This run uses the ASAP7 PDK with modified .lib files. The gates' delay, capacitance and power values were changed, so the results differ from those of the original ASAP7. The other PDK files (.lef, .gds, wire RC) are unchanged.

`src/rtl/coolgirl_config_ctrl_if.sv`:
```
// CPU-side bus seen by the CoolGirl configuration controller.
// The cartridge edge drives it and the controller only samples it.
interface coolgirl_config_ctrl_if;
    logic        romsel;
    logic        cpu_rw_in;
    logic [14:0] cpu_addr_in;
    logic [7:0]  cpu_data_in;

    modport master (output romsel, output cpu_rw_in, output cpu_addr_in, output cpu_data_in);
    modport slave  (input  romsel, input  cpu_rw_in, input  cpu_addr_in, input  cpu_data_in);
endinterface

```
`src/rtl/coolgirl_config_ctrl.sv`:
```
// CoolGirl mapping configuration: shadow registers in the $5000 window, an atomic
// commit to the live outputs, a two-byte flash-write key, and a one-way lockout.
module coolgirl_config_ctrl #(
    parameter logic [2:0] REG_PAGE     = 3'b101,
    parameter logic [7:0] PRG_KEY1     = 8'h55,
    parameter logic [7:0] PRG_KEY2     = 8'hAA,
    parameter logic       CHR_WE_RESET = 1'b1
) (
    input  logic                         m2,
    input  logic                         reset,
    coolgirl_config_ctrl_if.slave        bus,
    output logic [12:0]                  cpu_base,
    output logic [4:0]                   cpu_mask,
    output logic [4:0]                   chr_mask,
    output logic [1:0]                   sram_page,
    output logic [3:0]                   mapper,
    output logic                         sram_enabled,
    output logic                         chr_write_enabled,
    output logic                         prg_write_enabled,
    output logic                         lockout,
    output logic                         cfg_strobe
);
    typedef enum logic [1:0] {KEY_IDLE, KEY_K1, KEY_ARMED} key_state_t;

    key_state_t key_state, key_next;

    logic [12:0] sh_cpu_base;
    logic [4:0]  sh_cpu_mask;
    logic [4:0]  sh_chr_mask;
    logic [1:0]  sh_sram_page;
    logic [3:0]  sh_mapper;

    logic       regwr;
    logic [2:0] idx;
    logic [7:0] d;
    logic       unused_addr;

    // Lockout gates the decode itself, so nothing downstream can see a write.
    assign regwr = bus.romsel && !bus.cpu_rw_in &&
                   (bus.cpu_addr_in[14:12] == REG_PAGE) && !lockout;
    assign idx   = bus.cpu_addr_in[2:0];
    assign d     = bus.cpu_data_in;
    assign unused_addr = &{1'b0, bus.cpu_addr_in[11:3]};

    always_ff @(negedge m2 or negedge reset) begin
        if (!reset) key_state <= KEY_IDLE;
        else        key_state <= key_next;
    end

    always_comb begin
        key_next = key_state;
        if (regwr) begin
            case (idx)
                3'd5: key_next = KEY_IDLE;
                3'd6: begin
                    case (key_state)
                        KEY_IDLE:  key_next = (d == PRG_KEY1) ? KEY_K1 : KEY_IDLE;
                        KEY_K1:    key_next = (d == PRG_KEY2) ? KEY_ARMED : KEY_IDLE;
                        default:   key_next = KEY_IDLE;
                    endcase
                end
                default: key_next = key_state;
            endcase
        end
    end

    always_ff @(negedge m2 or negedge reset) begin
        if (!reset) begin
            sh_cpu_base       <= '0;
            sh_cpu_mask       <= '0;
            sh_chr_mask       <= '0;
            sh_sram_page      <= '0;
            sh_mapper         <= '0;
            cpu_base          <= '0;
            cpu_mask          <= '0;
            chr_mask          <= '0;
            sram_page         <= '0;
            mapper            <= '0;
            sram_enabled      <= 1'b0;
            chr_write_enabled <= CHR_WE_RESET;
            prg_write_enabled <= 1'b0;
            lockout           <= 1'b0;
            cfg_strobe        <= 1'b0;
        end else begin
            cfg_strobe <= regwr && (idx == 3'd5);
            if (regwr) begin
                case (idx)
                    3'd0: sh_cpu_base[12:8] <= d[4:0];
                    3'd1: sh_cpu_base[7:0]  <= d;
                    3'd2: sh_cpu_mask       <= d[4:0];
                    3'd3: sh_chr_mask       <= d[4:0];
                    3'd4: begin
                        sh_mapper    <= d[3:0];
                        sh_sram_page <= d[5:4];
                    end
                    3'd5: begin
                        cpu_base          <= sh_cpu_base;
                        cpu_mask          <= sh_cpu_mask;
                        chr_mask          <= sh_chr_mask;
                        sram_page         <= sh_sram_page;
                        mapper            <= sh_mapper;
                        sram_enabled      <= d[0];
                        chr_write_enabled <= d[1];
                        prg_write_enabled <= d[2] && (key_state == KEY_ARMED);
                        lockout           <= d[7];
                    end
                    default: ;
                endcase
            end
        end
    end
endmodule
```
`src/flat_wrapper.sv`:
```
// flat-port wrapper written by rule: the top's interface ports become plain ports
module coolgirl_config_ctrl_flat 
#(
    parameter logic [2:0] REG_PAGE     = 3'b101,
    parameter logic [7:0] PRG_KEY1     = 8'h55,
    parameter logic [7:0] PRG_KEY2     = 8'hAA,
    parameter logic       CHR_WE_RESET = 1'b1
)
  (m2, reset, cpu_base, cpu_mask, chr_mask, sram_page, mapper, sram_enabled, chr_write_enabled, prg_write_enabled, lockout, cfg_strobe, bus_romsel, bus_cpu_rw_in, bus_cpu_addr_in, bus_cpu_data_in);
  coolgirl_config_ctrl_if bus_i ();
  input  logic m2;
  input  logic reset;
  output logic [12:0] cpu_base;
  output logic [4:0] cpu_mask;
  output logic [4:0] chr_mask;
  output logic [1:0] sram_page;
  output logic [3:0] mapper;
  output logic sram_enabled;
  output logic chr_write_enabled;
  output logic prg_write_enabled;
  output logic lockout;
  output logic cfg_strobe;
  input wire logic [$bits(bus_i.romsel)-1:0] bus_romsel;
  input wire logic [$bits(bus_i.cpu_rw_in)-1:0] bus_cpu_rw_in;
  input wire logic [$bits(bus_i.cpu_addr_in)-1:0] bus_cpu_addr_in;
  input wire logic [$bits(bus_i.cpu_data_in)-1:0] bus_cpu_data_in;
  assign bus_i.romsel = bus_romsel;
  assign bus_i.cpu_rw_in = bus_cpu_rw_in;
  assign bus_i.cpu_addr_in = bus_cpu_addr_in;
  assign bus_i.cpu_data_in = bus_cpu_data_in;
  coolgirl_config_ctrl #(.REG_PAGE(REG_PAGE), .PRG_KEY1(PRG_KEY1), .PRG_KEY2(PRG_KEY2), .CHR_WE_RESET(CHR_WE_RESET)) u_core (.m2(m2), .reset(reset), .bus(bus_i), .cpu_base(cpu_base), .cpu_mask(cpu_mask), .chr_mask(chr_mask), .sram_page(sram_page), .mapper(mapper), .sram_enabled(sram_enabled), .chr_write_enabled(chr_write_enabled), .prg_write_enabled(prg_write_enabled), .lockout(lockout), .cfg_strobe(cfg_strobe));
endmodule
```
`config.mk`:
```
export PLATFORM = asap7
export DESIGN_NAME = coolgirl_config_ctrl_flat
export DESIGN_NICKNAME = d
export VERILOG_FILES = /design/src/rtl/coolgirl_config_ctrl_if.sv /design/src/rtl/coolgirl_config_ctrl.sv /design/src/flat_wrapper.sv
export SDC_FILE = /design/constraint.sdc
export NUM_CORES = 1
export LEC_CHECK = 0
export ABC_CLOCK_PERIOD_IN_PS = 640
export BUFFER_PORTS_ARGS = -buffer_cell BUFx2_ASAP7_75t_R
export CAP_MARGIN = 20
export CORE_UTILIZATION = 50
export CORNER = TC
export DETAILED_ROUTE_END_ITERATION = 10
export PLACE_DENSITY = 0.76
export RECOVER_POWER = 25
export SYNTH_ARGS = -nofsm -noshare
export SYNTH_HDL_FRONTEND = slang
export SYNTH_SLANG_ARGS = --single-unit
export TC_NLDM_LIB_FILES = /design/modified/asap7sc7p5t_AO_RVT_TT_nldm_211120.lib /design/modified/asap7sc7p5t_INVBUF_RVT_TT_nldm_220122.lib /design/modified/asap7sc7p5t_OA_RVT_TT_nldm_211120.lib /design/modified/asap7sc7p5t_SIMPLE_RVT_TT_nldm_211120.lib /design/modified/asap7sc7p5t_SEQ_RVT_TT_nldm_220123.lib
```
`constraint.sdc`:
```
# times in ps, capacitances in fF
create_clock -name m2 -period 640 [get_ports m2]
set_clock_uncertainty 20 [all_clocks]
set_input_delay 128 -clock m2 [delete_from_list [all_inputs] [get_ports m2]]
set_output_delay 128 -clock m2 [all_outputs]
set_load 0.5 [all_outputs]
```
`asap7_excerpts/config.mk`:
```
# Excerpt of asap7/config.mk
# The design's config.mk overrides what is set with ?=.
export DONT_USE_CELLS          = *x1p*_ASAP7* *xp*_ASAP7*
export DONT_USE_CELLS          += SDF* ICG*
export IO_PLACER_H             ?= M4
export IO_PLACER_V             ?= M5
export PLACE_DENSITY ?= 0.60
export MIN_ROUTING_LAYER       ?= M2
export MIN_CLK_ROUTING_LAYER   ?= M4
export MAX_ROUTING_LAYER       ?= M7
```
`asap7_excerpts/tech.lef`:
```
# Excerpt of asap7/lef/asap7_tech_1x_201209.lef
LAYER M1
  TYPE ROUTING ;
  DIRECTION VERTICAL ;
  PITCH 0.036 ;
  WIDTH 0.018 ;
END M1
LAYER M2
  TYPE ROUTING ;
  DIRECTION HORIZONTAL ;
  WIDTH 0.018 ;
  PITCH 0.045 0.036 ;
END M2
LAYER M3
  TYPE ROUTING ;
  DIRECTION VERTICAL ;
  PITCH 0.036 ;
  WIDTH 0.018 ;
END M3
LAYER M4
  TYPE ROUTING ;
  DIRECTION HORIZONTAL ;
  PITCH 0.048 ;
  WIDTH 0.024 ;
END M4
LAYER M5
  TYPE ROUTING ;
  DIRECTION VERTICAL ;
  PITCH 0.048 ;
  WIDTH 0.024 ;
END M5
LAYER M6
  TYPE ROUTING ;
  DIRECTION HORIZONTAL ;
  PITCH 0.064 ;
  WIDTH 0.032 ;
END M6
LAYER M7
  TYPE ROUTING ;
  DIRECTION VERTICAL ;
  PITCH 0.064 ;
  WIDTH 0.032 ;
  TYPE ROUTING ;
  DIRECTION VERTICAL ;
END M7
# Excerpt of asap7/lef/asap7sc7p5t_28_R_1x_220121a.lef
SITE asap7sc7p5t
  CLASS CORE ;
  SIZE 0.054 BY 0.270 ;
END asap7sc7p5t
```
`asap7_excerpts/setRC.tcl`:
```
# Excerpt of asap7/setRC.tcl
# Resistance in kohm and capacitance in fF, per um of wire. Final timing uses extracted values instead.
set_layer_rc -layer M2 -resistance 4.62311E-02 -capacitance 1.84542E-01
set_layer_rc -layer M3 -resistance 3.63251E-02 -capacitance 1.53955E-01
set_layer_rc -layer M4 -resistance 2.03083E-02 -capacitance 1.89434E-01
set_layer_rc -layer M5 -resistance 1.93005E-02 -capacitance 1.71593E-01
set_layer_rc -layer M6 -resistance 1.18619E-02 -capacitance 1.76146E-01
set_layer_rc -layer M7 -resistance 1.25311E-02 -capacitance 1.47030E-01
set_wire_rc -signal -resistance 3.23151E-02 -capacitance 1.73323E-01
set_wire_rc -clock -resistance 5.13971E-02 -capacitance 1.44549E-01
```
`asap7_excerpts/modified/cells.lib`:
```
/* modified .lib (not the original values) */
/* Excerpt of the modified library that the flow read. Cells: for some kinds of gate, the type with
   the most total area after synthesis. The tables are samples, cut to their first index points.
   Units and nominal conditions, the same in each file, are given once. Other cells, attributes and
   tables are omitted. */
/* /design/modified/asap7sc7p5t_AO_RVT_TT_nldm_211120.lib (modified) */
library (asap7sc7p5t_AO_RVT_TT_nldm_211120) {
  delay_model : table_lookup;
  capacitive_load_unit (1,ff);
  leakage_power_unit : "1pW";
  time_unit : "1ps";
  voltage_unit : "1V";
  nom_voltage : 0.7;
  lu_table_template (delay_template_7x7_x1) {
    variable_1 : input_net_transition;
    variable_2 : total_output_net_capacitance;
  }
  power_lut_template (power_template_7x7_x1) {
    variable_1 : input_transition_time;
    variable_2 : total_output_net_capacitance;
  }
  cell (AOI21x1_ASAP7_75t_R) {
    area : 0.11664;
    leakage_power () {
      value : 137.116;
    }
    pin (Y) {
      direction : output;
      function : "(!A1 * !B) + (!A2 * !B)";
      max_capacitance : 23.04;
      timing () {
        related_pin : "A1";
        timing_sense : negative_unate;
        timing_type : combinational;
        cell_rise (delay_template_7x7_x1) {
          index_1 ("5, 10");
          index_2 ("0.36, 0.72");
          values ( \
            "7.73055, 9.17626", \
            "8.91054, 10.3425" \
          );
        }
      }
      internal_power () {
        related_pin : "B";
        when : "(!A1 * !A2)";
        rise_power (power_template_7x7_x1) {
          index_1 ("5, 10");
          index_2 ("0.36, 0.72");
          values ( \
            "0.319608, 0.324581", \
            "0.312369, 0.318554" \
          );
        }
      }
    }
    pin (A1) {
      direction : input;
      capacitance : 1.47965;
      rise_capacitance : 1.46144;
      fall_capacitance : 1.47965;
    }
    pin (A2) {
      direction : input;
      capacitance : 1.28117;
      rise_capacitance : 1.28117;
      fall_capacitance : 1.28008;
    }
    pin (B) {
      direction : input;
      capacitance : 1.50871;
      rise_capacitance : 1.50871;
      fall_capacitance : 1.50609;
    }
  }
}
/* /design/modified/asap7sc7p5t_INVBUF_RVT_TT_nldm_220122.lib (modified) */
library (asap7sc7p5t_INVBUF_RVT_TT_nldm_211120) {
  lu_table_template (delay_template_7x7_x1) {
    variable_1 : input_net_transition;
    variable_2 : total_output_net_capacitance;
  }
  cell (BUFx2_ASAP7_75t_R) {
    area : 0.0729;
    leakage_power () {
      value : 145.976;
    }
    pin (Y) {
      direction : output;
      function : "A";
      max_capacitance : 92.16;
      timing () {
        related_pin : "A";
        timing_sense : positive_unate;
        timing_type : combinational;
        cell_rise (delay_template_7x7_x1) {
          index_1 ("5, 10");
          index_2 ("1.44, 2.88, 5.76");
          values ( \
            "19.1958, 22.9541, 29.7265", \
            "21.2108, 24.8901, 31.7866" \
          );
        }
      }
    }
    pin (A) {
      direction : input;
      capacitance : 0.625106;
      rise_capacitance : 0.625106;
      fall_capacitance : 0.625049;
    }
  }
  cell (INVx1_ASAP7_75t_R) {
    area : 0.04374;
    leakage_power () {
      value : 60.879;
    }
    pin (Y) {
      direction : output;
      function : "!A";
      max_capacitance : 46.08;
      timing () {
        related_pin : "A";
        timing_sense : negative_unate;
        timing_type : combinational;
        cell_rise (delay_template_7x7_x1) {
          index_1 ("5, 10");
          index_2 ("0.72, 1.44");
          values ( \
            "4.90408, 6.98729", \
            "6.17655, 8.24729" \
          );
        }
      }
    }
    pin (A) {
      direction : input;
      capacitance : 0.77491;
      rise_capacitance : 0.77491;
      fall_capacitance : 0.774559;
    }
  }
}
/* /design/modified/asap7sc7p5t_OA_RVT_TT_nldm_211120.lib (modified) */
library (asap7sc7p5t_OA_RVT_TT_nldm_211120) {
  lu_table_template (delay_template_7x7_x1) {
    variable_1 : input_net_transition;
    variable_2 : total_output_net_capacitance;
  }
  cell (OA21x2_ASAP7_75t_R) {
    area : 0.10206;
    leakage_power () {
      value : 382.317;
    }
    pin (Y) {
      direction : output;
      function : "(A1 * B) + (A2 * B)";
      max_capacitance : 92.16;
      timing () {
        related_pin : "A1";
        timing_sense : positive_unate;
        timing_type : combinational;
        cell_rise (delay_template_7x7_x1) {
          index_1 ("5, 10, 20");
          index_2 ("1.44, 2.88, 5.76");
          values ( \
            "15.1451, 17.7931, 22.3892", \
            "16.2372, 18.8834, 23.4737", \
            "18.614, 21.2201, 25.8185" \
          );
        }
      }
    }
    pin (A1) {
      direction : input;
      capacitance : 0.676714;
      rise_capacitance : 0.667517;
      fall_capacitance : 0.676714;
    }
    pin (A2) {
      direction : input;
      capacitance : 0.713567;
      rise_capacitance : 0.712387;
      fall_capacitance : 0.713567;
    }
    pin (B) {
      direction : input;
      capacitance : 0.698638;
      rise_capacitance : 0.698638;
      fall_capacitance : 0.689435;
    }
  }
}
/* /design/modified/asap7sc7p5t_SIMPLE_RVT_TT_nldm_211120.lib (modified) */
library (asap7sc7p5t_SIMPLE_RVT_TT_nldm_211120) {
  lu_table_template (delay_template_7x7_x1) {
    variable_1 : input_net_transition;
    variable_2 : total_output_net_capacitance;
  }
  power_lut_template (power_template_7x7_x1) {
    variable_1 : input_transition_time;
    variable_2 : total_output_net_capacitance;
  }
  cell (AND4x1_ASAP7_75t_R) {
    area : 0.10206;
    leakage_power () {
      value : 206.366;
    }
    pin (Y) {
      direction : output;
      function : "(A * B * C * D)";
      max_capacitance : 46.08;
      timing () {
        related_pin : "A";
        timing_sense : positive_unate;
        timing_type : combinational;
        cell_rise (delay_template_7x7_x1) {
          index_1 ("5, 10, 20");
          index_2 ("0.72, 1.44, 2.88");
          values ( \
            "18.2272, 21.0821, 25.9133", \
            "19.0084, 21.8878, 26.6833", \
            "20.817, 23.6689, 28.4836" \
          );
        }
      }
      internal_power () {
        related_pin : "D";
        rise_power (power_template_7x7_x1) {
          index_1 ("5, 10");
          index_2 ("0.72, 1.44");
          values ( \
            "0.130064, 0.13467", \
            "0.125955, 0.130432" \
          );
        }
      }
    }
    pin (A) {
      direction : input;
      capacitance : 0.59462;
      rise_capacitance : 0.593463;
      fall_capacitance : 0.59462;
    }
    pin (B) {
      direction : input;
      capacitance : 0.552521;
      rise_capacitance : 0.552521;
      fall_capacitance : 0.541169;
    }
    pin (C) {
      direction : input;
      capacitance : 0.549304;
      rise_capacitance : 0.549304;
      fall_capacitance : 0.53609;
    }
    pin (D) {
      direction : input;
      capacitance : 0.567779;
      rise_capacitance : 0.567779;
      fall_capacitance : 0.554802;
    }
  }
  cell (NAND3x2_ASAP7_75t_R) {
    area : 0.2916;
    leakage_power () {
      value : 334.579;
    }
    pin (Y) {
      direction : output;
      function : "(!A) + (!B) + (!C)";
      max_capacitance : 92.16;
      timing () {
        related_pin : "A";
        timing_sense : negative_unate;
        timing_type : combinational;
        cell_rise (delay_template_7x7_x1) {
          index_1 ("5, 10, 20");
          index_2 ("1.44, 2.88, 5.76");
          values ( \
            "12.5139, 16.5126, 24.0494", \
            "14.6069, 18.622, 26.2286", \
            "18.8329, 22.993, 30.6194" \
          );
        }
      }
    }
    pin (A) {
      direction : input;
      capacitance : 3.80713;
      rise_capacitance : 3.79532;
      fall_capacitance : 3.80713;
    }
    pin (B) {
      direction : input;
      capacitance : 3.72149;
      rise_capacitance : 3.72149;
      fall_capacitance : 3.57489;
    }
    pin (C) {
      direction : input;
      capacitance : 3.43392;
      rise_capacitance : 3.43392;
      fall_capacitance : 3.26552;
    }
  }
  cell (NOR2x1_ASAP7_75t_R) {
    area : 0.08748;
    leakage_power () {
      value : 146.892;
    }
    pin (Y) {
      direction : output;
      function : "(!A * !B)";
      max_capacitance : 46.08;
      timing () {
        related_pin : "A";
        timing_sense : negative_unate;
        timing_type : combinational;
        cell_rise (delay_template_7x7_x1) {
          index_1 ("5, 10");
          index_2 ("0.72, 1.44, 2.88");
          values ( \
            "9.4011, 12.243, 17.8417", \
            "10.9242, 13.7885, 19.4163" \
          );
        }
      }
    }
    pin (A) {
      direction : input;
      capacitance : 1.30177;
      rise_capacitance : 1.25287;
      fall_capacitance : 1.30177;
    }
    pin (B) {
      direction : input;
      capacitance : 1.32233;
      rise_capacitance : 1.32233;
      fall_capacitance : 1.31912;
    }
  }
  cell (OR2x2_ASAP7_75t_R) {
    area : 0.08748;
    leakage_power () {
      value : 307.881;
    }
    pin (Y) {
      direction : output;
      function : "(A) + (B)";
      max_capacitance : 92.16;
      timing () {
        related_pin : "A";
        timing_sense : positive_unate;
        timing_type : combinational;
        cell_rise (delay_template_7x7_x1) {
          index_1 ("5, 10");
          index_2 ("1.44, 2.88");
          values ( \
            "20.9329, 24.7499", \
            "22.9289, 26.7639" \
          );
        }
      }
    }
    pin (A) {
      direction : input;
      capacitance : 0.658732;
      rise_capacitance : 0.644095;
      fall_capacitance : 0.658732;
    }
    pin (B) {
      direction : input;
      capacitance : 0.676993;
      rise_capacitance : 0.676993;
      fall_capacitance : 0.675427;
    }
  }
  cell (TIEHIx1_ASAP7_75t_R) {
    area : 0.04374;
    leakage_power () {
      value : 1.44677;
    }
    pin (H) {
      direction : output;
      function : "1";
    }
  }
  cell (XOR2x2_ASAP7_75t_R) {
    area : 0.16038;
    leakage_power () {
      value : 445.089;
    }
    pin (Y) {
      direction : output;
      function : "(A * !B) + (!A * B)";
      max_capacitance : 92.16;
      timing () {
        related_pin : "A";
        timing_sense : positive_unate;
        timing_type : combinational;
        when : "!B";
        cell_rise (delay_template_7x7_x1) {
          index_1 ("5, 10");
          index_2 ("1.44, 2.88");
          values ( \
            "16.1261, 18.861", \
            "16.9706, 19.7037" \
          );
        }
      }
    }
    pin (A) {
      direction : input;
      capacitance : 1.07738;
      rise_capacitance : 0.981802;
      fall_capacitance : 1.07738;
    }
    pin (B) {
      direction : input;
      capacitance : 1.13728;
      rise_capacitance : 1.13728;
      fall_capacitance : 1.12827;
    }
  }
}
/* /design/modified/asap7sc7p5t_SEQ_RVT_TT_nldm_220123.lib (modified) */
library (asap7sc7p5t_SEQ_RVT_TT_nldm_220123) {
  lu_table_template (delay_template_7x7) {
    variable_1 : input_net_transition;
    variable_2 : total_output_net_capacitance;
  }
  power_lut_template (passive_power_template_7x1) {
    variable_1 : input_transition_time;
  }
  cell (DFFASRHQNx1_ASAP7_75t_R) {
    area : 0.37908;
    leakage_power () {
      value : 380.893;
    }
    pin (QN) {
      direction : output;
      function : "IQN";
      max_capacitance : 46.08;
      timing () {
        related_pin : "CLK";
        timing_sense : non_unate;
        timing_type : rising_edge;
        cell_rise (delay_template_7x7) {
          index_1 ("5, 10, 20");
          index_2 ("0.72, 1.44");
          values ( \
            "43.0802, 47.437", \
            "44.529, 48.8843", \
            "47.3475, 51.7174" \
          );
        }
      }
    }
    pin (CLK) {
      direction : input;
      capacitance : 0.55085;
      rise_capacitance : 0.55085;
      fall_capacitance : 0.548704;
      internal_power () {
        when : "(!D * !RESETN * !SETN * !QN)";
        rise_power (passive_power_template_7x1) {
          index_1 ("5, 10");
          values ( \
            "0.242983, 0.240338" \
          );
        }
      }
    }
    pin (D) {
      direction : input;
      capacitance : 0.668398;
      rise_capacitance : 0.668398;
      fall_capacitance : 0.664918;
    }
    pin (RESETN) {
      direction : input;
      capacitance : 0.88035;
      rise_capacitance : 0.88035;
      fall_capacitance : 0.877416;
    }
    pin (SETN) {
      direction : input;
      capacitance : 1.28455;
      rise_capacitance : 1.28192;
      fall_capacitance : 1.28455;
    }
    ff (IQN,IQNN) {
      clear : "!SETN";
      clocked_on : "CLK";
      next_state : "!D";
      preset : "!RESETN";
    }
  }
}
```
(results with the modified .lib)
# [Yosys cells after proc, flatten, opt, wreduce, memory -nomap -nowiden]
# Index checks and enable logic that the tools add are counted.
[word_totals] word_cells=49 ff_bits=65
[classes] n_eq_ne=11 muxes=4 reduce_logical=17
[op_table] operator="2-bit AND reduction" n=7
[op_table] operator="3-bit equality test (second input constant)" n=4
[op_table] operator="8-bit by 7-bit equality test with 1-bit output (second input constant)" n=1
[op_table] operator="8-bit equality test (second input constant)" n=1
[op_table] operator="2-bit one-hot mux with 2 select lines" n=2
[op_table] operator="3-bit by 2-bit equality test with 1-bit output (second input constant)" n=2
[op_table] operator="1-bit logical AND" n=5
[op_table] operator="3-bit by 1-bit equality test with 1-bit output (second input constant)" n=1
[op_table] operator="3-bit logical NOT" n=1
[op_table] operator="2-bit by 1-bit equality test with 1-bit output (second input constant)" n=1
[op_table] operator="2-bit equality test (second input constant)" n=1
[op_table] operator="1-bit logical NOT" n=2
[op_table] operator="2-bit logical NOT" n=1
[op_table] operator="2-bit two-way mux" n=1
[op_table] operator="2-bit nonzero test" n=1
[op_table] operator="1-bit two-way mux" n=1

# [Logic depth before layout (Yosys ltp)]
[logic_depth] depth_word=5 ltp_mapped=6 mapped_depth_nobuf=4

# [Cells and area after synthesis, for the excerpt's cell types]
[synth_cell_usage] lib_cell="DFFASRHQNx1" n=65 area_um2=24.640
[synth_cell_usage] lib_cell="AOI21x1" n=60 area_um2=6.998
[synth_cell_usage] lib_cell="AND4x1" n=47 area_um2=4.797
[synth_cell_usage] lib_cell="INVx1" n=50 area_um2=2.187
[synth_cell_usage] lib_cell="BUFx2" n=14 area_um2=1.021
[synth_cell_usage] lib_cell="NAND3x2" n=3 area_um2=0.875
[synth_cell_usage] lib_cell="NOR2x1" n=3 area_um2=0.262
[synth_cell_usage] lib_cell="OA21x2" n=2 area_um2=0.204
[synth_cell_usage] lib_cell="XOR2x2" n=1 area_um2=0.160
[synth_cell_usage] lib_cell="OR2x2" n=1 area_um2=0.087
[synth_cell_usage] lib_cell="TIEHIx1" n=1 area_um2=0.044
[synth_cell_usage] lib_cell="other types (12)" n=42 area_um2=5.132
[synth_cell_usage] lib_cell="total" n=289 area_um2=46.408

(results with the modified .lib)
==> results.sh <==
export IMPL_grt_pass1_vias=3615
export IMPL_yosysTopAreaCell="DFFASRHQNx1"
export IMPL_gp_congestion=0.552
export IMPL_row_count=35
export IMPL_critical_path_top_delay_family="flip-flops"
export IMPL_critPathBufInv=2
export IMPL_synthCells=289
export IMPL_crit_arrival_ps=494
export IMPL_cts_buffer_depth=2
export IMPL_io_buffers=51
export IMPL_clk_pin_slew_ps=13
export IMPL_synth_top_flop_cell="DFFASRHQNx1"
export IMPL_setup_ws_ps=-2.45
export IMPL_dpl_hpwl_microns=626
export IMPL_drc=0
export IMPL_rsz0062_at_grt="true"
export IMPL_layout_common_cells="INVx1 (117), BUFx3 (85), DFFASRHQNx1 (65), TIEHIx1 (65), AOI21x1 (60)"
export IMPL_hp_class="reg2reg"
export IMPL_startpoint_type="register"
export IMPL_synth_async_reset_ratio_pct=100
export IMPL_synth_yosys_seq_area_share_pct=53.1
export IMPL_slew_headroom_pct=57.4
export IMPL_grt_pass1_wl_microns=1500
export IMPL_maxSlewViolCount=0
export IMPL_fin_nets=549
export IMPL_synth_warnings=1
export IMPL_htree_levels=3
export IMPL_p_leak_nw=72.0
export IMPL_cts_sinks=65
export IMPL_grt_max_degree=32
export IMPL_p_per_area_nw_per_um2=4190
export IMPL_slowest_stage="DFFASRHQNx1"
export IMPL_synth_seq_cells=65
export IMPL_io_pins=61
export IMPL_finalHoldViolations=0
export IMPL_worstMarginPinSlew_ps=136
export IMPL_layout_commonest_cell="INVx1"
export IMPL_syn_avg_cell_area_sq_um=0.161
export IMPL_avgViaCountPerCell=5.90
export IMPL_dieWidth_microns=11.6
export IMPL_vias=3520
export IMPL_maxCapViolations=0
export IMPL_drt_wl_total_microns=888
export IMPL_dp_slack_ps=-12.4
export IMPL_cpPeakStageDelay_ps=53
export IMPL_initial_core_util_pct=51.4
export IMPL_drt_iter0_drc=56
export IMPL_synth_area_top_cells="DFFASRHQNx1 (53%), AOI21x1 (15%), AND4x1 (10%), INVx1 (4.7%), AND3x1 (3.0%)"
export IMPL_drive_gt1_share_pct=27.7
export IMPL_peakVddDrop_v=0.00143
export IMPL_coreArea_sq_um=90.3
export IMPL_netlist_area_sq_um=46.4
export IMPL_wl_per_cell_microns=1.49
export IMPL_path_cells="INVx1 > BUFx3"
export IMPL_nFillCells=471
export IMPL_tritoncts="built"
export IMPL_endpoint_kind="output pin"
export IMPL_synth_top_cell_area_share_pct=53.1
export IMPL_status="finished with violations"
export IMPL_synth_cell_types=23
export IMPL_dr_pass1_iters=4
export IMPL_die_area_sq_um=135
export IMPL_violations="setup timing"
export IMPL_antenna_left=0
export IMPL_cts_buffers=9
export IMPL_ctsHoldBuffers=0
export IMPL_fp_dieH_microns=11.6
export IMPL_final_util_pct=70.0
export IMPL_clockRootBuffer="BUFx2"
export IMPL_area_delta_synth_final_pct=36.2
export IMPL_worstSetupPathType="reg2out"
export IMPL_cp_required_ps=492
export IMPL_antennaDiodeCount=0
export IMPL_setup_viol=1
export IMPL_path_max_fanout=2
export IMPL_grt_ovfl_total=0
export IMPL_clock_latency_ps=89
export IMPL_grt_total_usage_pct=8.46
export IMPL_whs_ps=30.0
==> report_power, final <==
group	internal, W	switching [W]	leakage [nW]	total [W]
clock network	0.0000304	0.0000922	3.09	0.000123
logic	0.0000136	0.0000198	51.6	0.0000335
registers	0.000103	0.00000580	17.3	0.000109
==> what timing repair did <==
item | 4_1_cts | 5_1_grt
setup endpoints to repair | 32 | 33
gates resized for setup | 2 | 31
setup buffers | 31 | 8
gates cloned | 0 | 0
==> per-layer routing <==
| metal | up-vias | global-route usage [%] | wire [microns] |
|---|---|---|---|
| M4 | 52 | 5.14 | 113 |
| M2 | 1839 | 16.6 | 295 |
| M1 | 1393 | - | - |
| M7 | - | 0 | 0 |
| M3 | 236 | 16.5 | 443 |
| M6 | 0 | 0 | 0 |
| M5 | 0 | 3.70 | 34 |
==> area by class of cell <==
type / count / area (sq um) / area share (%)
multi-input cells: 152 / 17.3 / 27.3
well taps: 70 / 2.04 / 3.23
repair buffers: 115 / 10.4 / 16.4
clock buffers: 9 / 0.656 / 1.04
tie cells: 65 / 2.84 / 4.50
flip-flops and latches: 65 / 24.6 / 39.0
clock inverters: 72 / 3.27 / 5.17
inverters: 49 / 2.14 / 3.39
==> synthesized netlist by cell type (all sizes together), types with 3 or more instances <==
master / count
AND4: 47
AOI21: 60
AND5: 6
NAND3: 3
DFFASRHQN: 65
BUF: 21
INV: 50
AND3: 16
AO21: 3
NAND2: 4
NOR2: 4
AND2: 5
==> worst paths after layout <==
kind,startpoint,end,slack (ps),depth (start not counted)
max,u_core.lockout,lockout,-2,2
max in group asynchronous,reset,u_core.cpu_base[1],124,2
min,u_core.sh_cpu_base[0],u_core.sh_cpu_base[0],30,1
max reg2reg,u_core.lockout,u_core.sh_cpu_base[5],371,6
min in group asynchronous,reset,u_core.cpu_mask[2],358,1
min reg2reg,u_core.sh_cpu_base[0],u_core.sh_cpu_base[0],30,1
==> flip-flops by register name, indices dropped and copies added (netlist names) <==
name and count:
u_core.chr_mask 5, u_core.cfg_strobe 1, u_core.lockout 1, u_core.cpu_mask 5
u_core.sram_page 2, u_core.sh_cpu_mask 5, u_core.sram_enabled 1, u_core.cpu_base 13
u_core.sh_cpu_base 13, u_core.key_state 2, u_core.sh_mapper 4, u_core.sh_chr_mask 5
u_core.prg_write_enabled 1, u_core.sh_sram_page 2, u_core.chr_write_enabled 1, u_core.mapper 4
==> stage by stage <==
step	cells	total power, W	TNS (ps)	area [sq um]
finish	597	0.000265	-2.45	63.2
detailed placement	478	0.000169	-146	55.6
global route	597	0.000278	-171	63.2
CTS	589	0.000264	-6.70	62.2
floorplan	353	0.000159	0	49.2
global placement	478	0.000169	-102	55.6
==> cell families (layout without fill, tap and decap cells) <==
kind of cell | Yosys count | after routing | share of synthesized area, %
XOR/XNOR | 1 | 1 | 0.346
other | 1 | 65 | 0.0943
buffers and inverters | 71 | 245 | 9.61
flip-flops | 65 | 65 | 53.1
AND/OR/NAND/NOR | 86 | 86 | 20.8
AO/OA/AOI/OAI | 65 | 65 | 16.1
Note: power is estimated with default switching activity, not from simulation.
